[config.mk]
export PLATFORM = asap7
export DESIGN_NAME = bht_update_ctrl_flat
export DESIGN_NICKNAME = d
export VERILOG_FILES = /design/src/rtl/bht_pkg.sv /design/src/rtl/bht_update_ctrl_if.sv /design/src/rtl/bht_upd_fifo.sv /design/src/rtl/bht_update_ctrl.sv /design/src/flat_wrapper.sv
export SDC_FILE = /design/constraint.sdc
export NUM_CORES = 1
export LEC_CHECK = 0
export BUFFER_PORTS_ARGS = -buffer_cell BUFx3_ASAP7_75t_R
export CORE_MARGIN = 1
export CORE_UTILIZATION = 50
export CORNER = BC
export CTS_CLUSTER_DIAMETER = 40
export DETAILED_ROUTE_END_ITERATION = 10
export MAX_ROUTING_LAYER = M5
export PLACE_DENSITY_LB_ADDON = 0.12
export SLEW_MARGIN = 20
export SYNTH_ARGS = -nofsm -noshare
export SYNTH_HDL_FRONTEND = slang
export SYNTH_SLANG_ARGS = --single-unit
[constraint.sdc]
# times in ps, capacitances in fF
create_clock -name clk -period 390 [get_ports clk]
set_clock_uncertainty 5 [all_clocks]
set_input_delay 78 -clock clk [delete_from_list [all_inputs] [get_ports clk]]
set_output_delay 78 -clock clk [all_outputs]
set_load 5 [all_outputs]
[src/rtl/bht_pkg.sv]
// ============================================================================
// Module  : bht_pkg
// Brief   : Shared types for the BHT update controller: FSM state encoding,
//           2-bit counter encodings, default index width, FIFO entry struct
//           and the saturating-counter step function.
// Revision: 1.0 - initial release
// ============================================================================
`default_nettype none

package bht_pkg;

    // Controller states: table clear sweep, waiting, read, write-back
    typedef enum logic [1:0] {
        S_INIT = 2'd0,
        S_IDLE = 2'd1,
        S_RD   = 2'd2,
        S_WR   = 2'd3
    } bht_state_e;

    // 2-bit saturating counter encodings
    localparam logic [1:0] CTR_SNT = 2'b00;  // strongly not-taken
    localparam logic [1:0] CTR_WNT = 2'b01;  // weakly not-taken
    localparam logic [1:0] CTR_WT  = 2'b10;  // weakly taken
    localparam logic [1:0] CTR_ST  = 2'b11;  // strongly taken

    // Default table index width (2**11 entries)
    localparam int BHT_IDX_W_DEF = 11;

    // Widest index a 32-bit word-aligned PC can supply (pc[31:2]); the entry
    // struct is sized for it so one type serves every IDX_W.
    localparam int BHT_IDX_W_MAX = 30;

    // One queued update: table index and resolved direction
    typedef struct packed {
        logic [BHT_IDX_W_MAX-1:0] idx;
        logic                     taken;
    } bht_entry_t;

    // Step a counter one position toward the resolved direction, saturating
    function automatic logic [1:0] bht_sat_next(input logic [1:0] ctr, input logic taken);
        logic [1:0] nxt;
        nxt = ctr;
        if (taken) begin
            if (ctr != CTR_ST) begin
                nxt = ctr + 2'd1;
            end
        end else begin
            if (ctr != CTR_SNT) begin
                nxt = ctr - 2'd1;
            end
        end
        return nxt;
    endfunction

endpackage

`default_nettype wire

[src/rtl/bht_update_ctrl_if.sv]
// ============================================================================
// Module  : bht_update_ctrl_if
// Brief   : Bundles the MEM-stage resolution bus, the BHT read/write port,
//           the fetch flush/redirect and the status outputs of
//           bht_update_ctrl. The slave modport is the controller's view;
//           the master modport is the surrounding pipeline/storage view.
// Revision: 1.0 - initial release
// ============================================================================
`default_nettype none

interface bht_update_ctrl_if #(
    parameter int IDX_W = bht_pkg::BHT_IDX_W_DEF
);
    // MEM-stage branch resolution
    logic             i_MEM_is_branch_instr;
    logic [31:0]      i_MEM_branch_pc;
    logic             i_MEM_is_take_branch;
    logic [31:0]      i_MEM_target_pc;
    logic [31:0]      i_MEM_pred_next_pc;
    // BHT storage port
    logic [IDX_W-1:0] o_bht_raddr;
    logic [1:0]       i_bht_rdata;
    logic             o_bht_we;
    logic [IDX_W-1:0] o_bht_waddr;
    logic [1:0]       o_bht_wdata;
    // Predictor / fetch control
    logic             o_pred_enable;
    logic             o_flush;
    logic [31:0]      o_redirect_pc;
    logic             o_upd_drop;
    // Statistics
    logic [31:0]      o_stat_branches;
    logic [31:0]      o_stat_mispred;

    modport master (
        output i_MEM_is_branch_instr, i_MEM_branch_pc, i_MEM_is_take_branch,
               i_MEM_target_pc, i_MEM_pred_next_pc, i_bht_rdata,
        input  o_bht_raddr, o_bht_we, o_bht_waddr, o_bht_wdata, o_pred_enable,
               o_flush, o_redirect_pc, o_upd_drop, o_stat_branches, o_stat_mispred
    );

    modport slave (
        input  i_MEM_is_branch_instr, i_MEM_branch_pc, i_MEM_is_take_branch,
               i_MEM_target_pc, i_MEM_pred_next_pc, i_bht_rdata,
        output o_bht_raddr, o_bht_we, o_bht_waddr, o_bht_wdata, o_pred_enable,
               o_flush, o_redirect_pc, o_upd_drop, o_stat_branches, o_stat_mispred
    );

endinterface

`default_nettype wire

[src/rtl/bht_upd_fifo.sv]
// ============================================================================
// Module  : bht_upd_fifo
// Brief   : Synchronous FIFO of pending BHT updates. A push while full is
//           accepted only when a pop happens in the same cycle; otherwise it
//           is ignored (the caller reports the drop). Head is read
//           combinationally from the storage array.
// Revision: 1.0 - initial release
// ============================================================================
`default_nettype none

module bht_upd_fifo
    import bht_pkg::*;
#(
    parameter int DEPTH = 4   // power of two, >= 2
) (
    input  wire logic                     clk,
    input  wire logic                     reset,
    input  wire logic                     push_i,
    input  wire bht_entry_t               data_i,
    input  wire logic                     pop_i,
    output bht_entry_t                    data_o,
    output logic                          full_o,
    output logic                          empty_o,
    output logic [$clog2(DEPTH):0]        count_o
);

    localparam int             AW       = $clog2(DEPTH);
    localparam logic [AW-1:0]  PTR_ONE  = AW'(1);
    localparam logic [AW:0]    CNT_ONE  = (AW+1)'(1);
    localparam logic [AW:0]    CNT_FULL = (AW+1)'(DEPTH);

    bht_entry_t      mem_q [DEPTH];
    logic [AW-1:0]   wr_ptr_q;
    logic [AW-1:0]   rd_ptr_q;
    logic [AW:0]     count_q;
    logic            w_wr_en;
    logic            w_rd_en;

    assign full_o  = (count_q == CNT_FULL);
    assign empty_o = (count_q == '0);
    assign count_o = count_q;
    assign data_o  = mem_q[rd_ptr_q];

    // The freed slot makes a push-on-full legal when it coincides with a pop
    assign w_wr_en = push_i && (!full_o || pop_i);
    assign w_rd_en = pop_i && !empty_o;

    // Pointer and occupancy tracking
    always_ff @(posedge clk) begin
        if (reset) begin
            wr_ptr_q <= '0;
            rd_ptr_q <= '0;
            count_q  <= '0;
        end else begin
            if (w_wr_en) begin
                wr_ptr_q <= wr_ptr_q + PTR_ONE;
            end
            if (w_rd_en) begin
                rd_ptr_q <= rd_ptr_q + PTR_ONE;
            end
            case ({w_wr_en, w_rd_en})
                2'b10:   count_q <= count_q + CNT_ONE;
                2'b01:   count_q <= count_q - CNT_ONE;
                default: count_q <= count_q;
            endcase
        end
    end

    // Entry storage; contents are only meaningful between push and pop
    always_ff @(posedge clk) begin
        if (w_wr_en) begin
            mem_q[wr_ptr_q] <= data_i;
        end
    end

endmodule

`default_nettype wire

[src/rtl/bht_update_ctrl.sv]
// ============================================================================
// Module  : bht_update_ctrl
// Brief   : Sole writer of the 2-bit branch history table. Clears the table
//           after reset, queues MEM-stage branch resolutions and applies
//           saturating-counter updates by read-modify-write (one per two
//           cycles). Detects mispredictions and issues a registered
//           flush/redirect to fetch.
//           Optional: define BHT_UPDATE_CTRL_STATS_EN to build the resolved
//           branch / misprediction counters (otherwise they read 0).
// Revision: 1.0 - initial release
// ============================================================================
`default_nettype none

module bht_update_ctrl
    import bht_pkg::*;
#(
    parameter int         IDX_W      = BHT_IDX_W_DEF,  // table has 2**IDX_W entries
    parameter int         FIFO_DEPTH = 4,              // power of two, >= 2
    parameter logic [1:0] INIT_STATE = CTR_WNT         // value written by the clear sweep
) (
    input  wire logic          clk,
    input  wire logic          reset,
    bht_update_ctrl_if.slave   bus
);

    localparam int              CW       = $clog2(FIFO_DEPTH) + 1;
    localparam logic [IDX_W-1:0] IDX_ONE  = IDX_W'(1);
    localparam logic [IDX_W-1:0] IDX_LAST = '1;
    localparam logic [CW-1:0]   CNT_ONE  = CW'(1);

    bht_state_e        state_q;
    logic [IDX_W-1:0]  sweep_idx_q;
    logic              pred_en_q;
    logic              flush_q;
    logic [31:0]       redirect_q;
    logic              drop_q;

    bht_entry_t        w_push_entry;
    bht_entry_t        w_head;
    logic [IDX_W-1:0]  w_head_idx;
    logic              w_push_req;
    logic              w_pop;
    logic              w_full;
    logic              w_empty;
    logic [CW-1:0]     w_count;
    logic              w_drop;
    logic [31:0]       w_actual_next;
    logic              w_mispredict;
    logic              w_we;
    logic [IDX_W-1:0]  w_waddr;
    logic [1:0]        w_wdata;

    // ------------------------------------------------------------------
    // Update queue
    // ------------------------------------------------------------------
    // Branches resolved during the clear sweep are neither queued nor drops
    assign w_push_req = bus.i_MEM_is_branch_instr && (state_q != S_INIT);
    assign w_pop      = (state_q == S_WR);
    assign w_drop     = w_push_req && w_full && !w_pop;

    // Build the queued entry from the branch PC word index and outcome
    always_comb begin
        w_push_entry                  = '0;
        w_push_entry.idx[IDX_W-1:0]   = bus.i_MEM_branch_pc[IDX_W+1:2];
        w_push_entry.taken            = bus.i_MEM_is_take_branch;
    end

    bht_upd_fifo #(
        .DEPTH   (FIFO_DEPTH)
    ) u_fifo (
        .clk     (clk),
        .reset   (reset),
        .push_i  (w_push_req),
        .data_i  (w_push_entry),
        .pop_i   (w_pop),
        .data_o  (w_head),
        .full_o  (w_full),
        .empty_o (w_empty),
        .count_o (w_count)
    );

    assign w_head_idx = w_head.idx[IDX_W-1:0];

    // Index bits above IDX_W are always zero in queued entries
    if (IDX_W < BHT_IDX_W_MAX) begin : g_idx_pad
        logic w_unused_idx_hi;
        assign w_unused_idx_hi = ^w_head.idx[BHT_IDX_W_MAX-1:IDX_W];
    end

    // ------------------------------------------------------------------
    // BHT port
    // ------------------------------------------------------------------
    // The read address follows the queue head, so the RD cycle re-reads it
    // after any write to the same index in the preceding WR cycle.
    assign bus.o_bht_raddr = w_head_idx;

    // Write port decode: sweep value in INIT, saturated counter in WR
    always_comb begin
        w_we    = 1'b0;
        w_waddr = sweep_idx_q;
        w_wdata = INIT_STATE;
        case (state_q)
            S_INIT: begin
                w_we = 1'b1;
            end
            S_WR: begin
                w_we    = 1'b1;
                w_waddr = w_head_idx;
                w_wdata = bht_sat_next(bus.i_bht_rdata, w_head.taken);
            end
            default: begin
                w_we = 1'b0;
            end
        endcase
    end

    // No table write may escape while reset is held
    assign bus.o_bht_we    = w_we && !reset;
    assign bus.o_bht_waddr = w_waddr;
    assign bus.o_bht_wdata = w_wdata;

    // Controller FSM: clear sweep, then read-modify-write per queued entry
    always_ff @(posedge clk) begin
        if (reset) begin
            state_q     <= S_INIT;
            sweep_idx_q <= '0;
            pred_en_q   <= 1'b0;
        end else begin
            case (state_q)
                S_INIT: begin
                    sweep_idx_q <= sweep_idx_q + IDX_ONE;
                    if (sweep_idx_q == IDX_LAST) begin
                        state_q   <= S_IDLE;
                        pred_en_q <= 1'b1;
                    end
                end
                S_IDLE: begin
                    if (!w_empty) begin
                        state_q <= S_RD;
                    end
                end
                S_RD: begin
                    state_q <= S_WR;
                end
                S_WR: begin
                    // Another entry remains if more than the popped one was
                    // queued, or a new one arrives together with the pop
                    if ((w_count > CNT_ONE) || w_push_req) begin
                        state_q <= S_RD;
                    end else begin
                        state_q <= S_IDLE;
                    end
                end
                default: begin
                    state_q <= S_INIT;
                end
            endcase
        end
    end

    assign bus.o_pred_enable = pred_en_q;

    // ------------------------------------------------------------------
    // Misprediction detection and fetch redirect
    // ------------------------------------------------------------------
    assign w_actual_next = bus.i_MEM_is_take_branch ? bus.i_MEM_target_pc
                                                    : (bus.i_MEM_branch_pc + 32'd4);
    assign w_mispredict  = bus.i_MEM_is_branch_instr &&
                           (w_actual_next != bus.i_MEM_pred_next_pc);

    // Registered flush pulse, held redirect target and drop pulse
    always_ff @(posedge clk) begin
        if (reset) begin
            flush_q    <= 1'b0;
            redirect_q <= 32'd0;
            drop_q     <= 1'b0;
        end else begin
            flush_q <= w_mispredict;
            drop_q  <= w_drop;
            if (w_mispredict) begin
                redirect_q <= w_actual_next;
            end
        end
    end

    assign bus.o_flush       = flush_q;
    assign bus.o_redirect_pc = redirect_q;
    assign bus.o_upd_drop    = drop_q;

    // ------------------------------------------------------------------
    // Statistics
    // ------------------------------------------------------------------
`ifdef BHT_UPDATE_CTRL_STATS_EN
    logic [31:0] stat_br_q;
    logic [31:0] stat_mis_q;

    // Wrap-around event counters, active in every state including INIT
    always_ff @(posedge clk) begin
        if (reset) begin
            stat_br_q  <= 32'd0;
            stat_mis_q <= 32'd0;
        end else begin
            if (bus.i_MEM_is_branch_instr) begin
                stat_br_q <= stat_br_q + 32'd1;
            end
            if (w_mispredict) begin
                stat_mis_q <= stat_mis_q + 32'd1;
            end
        end
    end

    assign bus.o_stat_branches = stat_br_q;
    assign bus.o_stat_mispred  = stat_mis_q;
`else
    assign bus.o_stat_branches = 32'd0;
    assign bus.o_stat_mispred  = 32'd0;
`endif

endmodule

`default_nettype wire

[src/flat_wrapper.sv]
// flat-port wrapper written by rule: the top's interface ports become plain ports
module bht_update_ctrl_flat import bht_pkg::*;
#(
    parameter int         IDX_W      = BHT_IDX_W_DEF,                               
    parameter int         FIFO_DEPTH = 4,                                   
    parameter logic [1:0] INIT_STATE = CTR_WNT                                            
)
  (clk, reset, bus_i_MEM_is_branch_instr, bus_i_MEM_branch_pc, bus_i_MEM_is_take_branch, bus_i_MEM_target_pc, bus_i_MEM_pred_next_pc, bus_i_bht_rdata, bus_o_bht_raddr, bus_o_bht_we, bus_o_bht_waddr, bus_o_bht_wdata, bus_o_pred_enable, bus_o_flush, bus_o_redirect_pc, bus_o_upd_drop, bus_o_stat_branches, bus_o_stat_mispred);
  bht_update_ctrl_if #(.IDX_W(IDX_W)) bus_i ();
  input  wire logic clk;
  input  wire logic reset;
  input wire logic [$bits(bus_i.i_MEM_is_branch_instr)-1:0] bus_i_MEM_is_branch_instr;
  input wire logic [$bits(bus_i.i_MEM_branch_pc)-1:0] bus_i_MEM_branch_pc;
  input wire logic [$bits(bus_i.i_MEM_is_take_branch)-1:0] bus_i_MEM_is_take_branch;
  input wire logic [$bits(bus_i.i_MEM_target_pc)-1:0] bus_i_MEM_target_pc;
  input wire logic [$bits(bus_i.i_MEM_pred_next_pc)-1:0] bus_i_MEM_pred_next_pc;
  input wire logic [$bits(bus_i.i_bht_rdata)-1:0] bus_i_bht_rdata;
  output wire logic [$bits(bus_i.o_bht_raddr)-1:0] bus_o_bht_raddr;
  output wire logic [$bits(bus_i.o_bht_we)-1:0] bus_o_bht_we;
  output wire logic [$bits(bus_i.o_bht_waddr)-1:0] bus_o_bht_waddr;
  output wire logic [$bits(bus_i.o_bht_wdata)-1:0] bus_o_bht_wdata;
  output wire logic [$bits(bus_i.o_pred_enable)-1:0] bus_o_pred_enable;
  output wire logic [$bits(bus_i.o_flush)-1:0] bus_o_flush;
  output wire logic [$bits(bus_i.o_redirect_pc)-1:0] bus_o_redirect_pc;
  output wire logic [$bits(bus_i.o_upd_drop)-1:0] bus_o_upd_drop;
  output wire logic [$bits(bus_i.o_stat_branches)-1:0] bus_o_stat_branches;
  output wire logic [$bits(bus_i.o_stat_mispred)-1:0] bus_o_stat_mispred;
  assign bus_i.i_MEM_is_branch_instr = bus_i_MEM_is_branch_instr;
  assign bus_i.i_MEM_branch_pc = bus_i_MEM_branch_pc;
  assign bus_i.i_MEM_is_take_branch = bus_i_MEM_is_take_branch;
  assign bus_i.i_MEM_target_pc = bus_i_MEM_target_pc;
  assign bus_i.i_MEM_pred_next_pc = bus_i_MEM_pred_next_pc;
  assign bus_i.i_bht_rdata = bus_i_bht_rdata;
  assign bus_o_bht_raddr = bus_i.o_bht_raddr;
  assign bus_o_bht_we = bus_i.o_bht_we;
  assign bus_o_bht_waddr = bus_i.o_bht_waddr;
  assign bus_o_bht_wdata = bus_i.o_bht_wdata;
  assign bus_o_pred_enable = bus_i.o_pred_enable;
  assign bus_o_flush = bus_i.o_flush;
  assign bus_o_redirect_pc = bus_i.o_redirect_pc;
  assign bus_o_upd_drop = bus_i.o_upd_drop;
  assign bus_o_stat_branches = bus_i.o_stat_branches;
  assign bus_o_stat_mispred = bus_i.o_stat_mispred;
  bht_update_ctrl #(.IDX_W(IDX_W), .FIFO_DEPTH(FIFO_DEPTH), .INIT_STATE(INIT_STATE)) u_core (.clk(clk), .reset(reset), .bus(bus_i));
endmodule
==> flow_results.org <==
** Timing
- Count of final setup violators :: 0
- Max-slew violations :: 0
- Setup repair after global routing left no endpoint under its margin.
- For the pin with the worst max-slew slack, the measured transition is 170 ps.
- Final min period :: 351 ps
- Derived from the worst setup path, the maximum achievable clock frequency is 2850 MHz.
- Final-report hold violation count :: 0
- Accumulated negative setup slack :: 0 ps
- Share of the clock period used by the worst path after layout :: 90.0%
- Worst slew margin relative to its limit :: 46.9%

** Synthesis
- For this run, the number of Yosys warnings is 1.
- After synthesis, the share of flip-flops with an asynchronous set or reset is 0%.
- The share of the Yosys chip area taken by registers is 26.8%.
- Mean area per synthesized cell :: 0.115 um^2
- Main flop type after synthesis :: DFFHQNx1
- The mapped netlist covers 114 um^2.
- Synthesis produced a netlist whose cell count is 992.
- Synth cell types :: 37
- Yosys reg bits :: 105

** Finish
- Post-synthesis to final-layout area growth :: 17.0%
- The number of antenna diodes in the final layout is 0.
- Summing all multi-input logic gate instances after layout gives 68.8 um^2.
- After routing the design area is 134 um^2.
- Leading cell types in the layout, fill and taps excluded :: BUFx3 (220), INVx1 (111), AO21x1 (110)
- Number of nets in the finished design :: 1269
- Most common cell after layout, fill and taps aside :: BUFx3
- Sequential cell area :: 30.6 um^2
- The filler cells instantiated in the layout total 1308.
- Of the cells placed in the final design, the portion with a size suffix greater than 1 is 34.6%.
- Final Core Density :: 59.8%

** Routing
- Remaining antenna violation count after routing :: 0
- The final layout contains routed wiring with a total length of 2610 um.
- Dividing the detail-routed wire length by the instance count gives 2.04 um.
- First-pass DRT Iterations :: 4
- Via Count :: 8909
- After the first detailed-routing iteration, the DRC count stood at 197.
- Using the TritonRoute via totals, the vias-per-cell ratio works out to 6.95.
- In the routed design, unresolved DRC markers number 0.

** CTS
- The H-tree was split into 3 levels.
- The clock drives 105 sinks.
- TritonCTS built the clock tree.
- Resized Gates After CTS :: 0
- For the worst-skew pair, the clock arrives at the later sink with an insertion delay of 52 ps.
- Buffer cell driving the clock tree root :: BUFx4
- After clock tree synthesis, the clock-pin slew on the worst setup and hold paths is 26 ps.
- Total CTS buffers :: 9
- Max clock buf depth :: 2
- The number of hold buffers added after CTS was 0.
- Post-CTS setup buffers :: 0

** Power and ir drop
- Static leakage :: 85.7 nW
- In this run the power density over the cells is 8020 mW/mm^2.
- Largest voltage drop on the vdd net :: 3080 uV
- Pwr Total :: 1.07 mW

** Critical path
- STA puts the critical path data required time at 307 ps.
- Data on the critical path arrives at its endpoint at 268 ps.
- Crit path kind :: register to primary output
- Highest fanout seen on the critical path :: 17
- The worst setup path is captured at a primary output.
- The worst setup path is launched from a register.

** Min path
- Worst hold-check path type :: register to register

** Global routing
- The via count of the first global-routing pass was 8034.
- Entering global routing, the biggest net connects 48 pins.
- Total Routing Usage GR :: 13.8%
- Global-route wire length before repair :: 4090 um
- Summed over all layers, the global routing overflow is 0.

** Floorplan
- After floorplanning, the core was divided into 55 placement rows.
- Once the floorplan was initialized, standard cells occupied 51.1% of the core.
- Top Ports :: 226
- Die X-Extent :: 17.1 um
- The region available for standard cell placement spans 224 um^2.
- Die boundary height :: 17.1 um
- Die Footprint :: 293 um^2

** Placement
- Final weighted congestion in routability-driven placement :: 0.634
- Number of input and output port buffers inserted :: 161
- Once detailed placement completed, the half-perimeter wirelength came to 2110 um.
- The placed instances occupy a cell area of 131 um^2.

** Outcome
- The run finished with clean final reports.

** Flow run
- The tool flagged a number of max-cap violations equal to 0.
[area by class of cell]
type,instances,area share (%)
sequential,105,22.9
tap,110,2.40
clock buffer,11,0.949
clock inverter,5,0.774
inverter,111,3.63
multi-input combinational,643,51.4
tie,64,2.09
timing repair buffer,233,15.8
[where the power goes]
group	switching [mW]	internal, mW
Combinational	0.185	0.167
Clock	0.161	0.0944
Sequential	0.0212	0.444
[path summary, 6_finish.rpt]
| path | from | to | slack, ps | cells past startpoint |
|---|---|---|---|---|
| hold / removal | u_core.bus.o_redirect_pc[29] | u_core.bus.o_redirect_pc[29] | 32 | 1 |
| hold reg to reg | u_core.bus.o_redirect_pc[29] | u_core.bus.o_redirect_pc[29] | 32 | 1 |
| setup reg to reg | u_core.state_q[1] | u_core.u_fifo.mem_q[0][6] | 122 | 5 |
| setup / recovery | register | bus_o_bht_waddr[7] | 39 | 6 |
[sequential cells by signal, summed over array words and instances, names as in the netlist, named ones only]
| signal | flops |
|---|---|
| u_core.bus.o_flush | 1 |
| u_core.u_fifo.mem_q | 48 |
| u_core.bus.o_upd_drop | 1 |
| u_core.bus.o_redirect_pc | 32 |
| u_core.u_fifo.rd_ptr_q | 2 |
| u_core.u_fifo.count_o | 3 |
| u_core.u_fifo.wr_ptr_q | 2 |
| u_core.sweep_idx_q | 11 |
| u_core.state_q | 2 |
| u_core.bus.o_pred_enable | 1 |
[cell families (layout without fill, tap and decap cells)]
family | after synthesis | after routing | share of synthesized area, %
other cells | 1 | 64 | 0.0383
simple gates | 359 | 359 | 30.7
flops | 105 | 105 | 26.8
xor+xnor | 40 | 40 | 5.62
fa+ha+maj | 2 | 2 | 0.230
buf+inv | 243 | 360 | 13.2
compound gates | 242 | 242 | 23.4
[Yosys cell counts, drive strengths merged, types with 3 or more instances]
cell type,instances,area share (%)
XOR2,17,2.4
AOI21,35,3.6
AO21,110,8.4
OR2,10,0.77
OA211,21,2.1
AND3,47,3.6
OR5,13,1.3
OA31,9,1.7
INV,111,4.2
AO221,3,0.38
AOI211,7,1.1
NAND3,25,3.6
NOR2,81,6.2
OR4,13,1.2
OA21,30,2.7
AO31,3,0.61
NAND2,57,4.4
DFFHQN,105,27
OAI21,11,1.1
XNOR2,23,3.2
BUF,132,9.0
AND4,30,2.7
NOR3,3,0.42
AND2,34,2.6
OAI22,10,1.3
OR3,33,2.5
AND5,13,1.3
[worst max-delay path: stages, from the launching register on]
cell,delay (ps)
DFFHQNx1,85
BUFx3,36
NAND2x1,7
OA211x2,26
AO21x1,21
OA21x2,18
BUFx3,17
[stage by stage]
step           setup WS [ps]  cells  hold slack (ps)
6_report                39.0   1282             31.7
5_1_grt                 30.3   1282             32.6
4_1_cts                 40.1   1282             31.5
3_5_place_dp           -8.02   1266             30.5
3_3_place_gp           -7.52   1266             30.6
2_1_floorplan          0.811   1055             29.4
[metal layers]
| metal | up-vias | wire, um | global-route usage [%] |
|---|---|---|---|
| M1 | 3597 | - | - |
| M2 | 4678 | 1160 | 28.1 |
| M3 | 518 | 1110 | 18.3 |
| M4 | 116 | 231 | 2.61 |
| M5 | 0 | 108 | 3.31 |
| M6 | 0 | 0 | - |
| M7 | - | 0 | - |
Note: power is estimated with default switching activity, not from simulation.
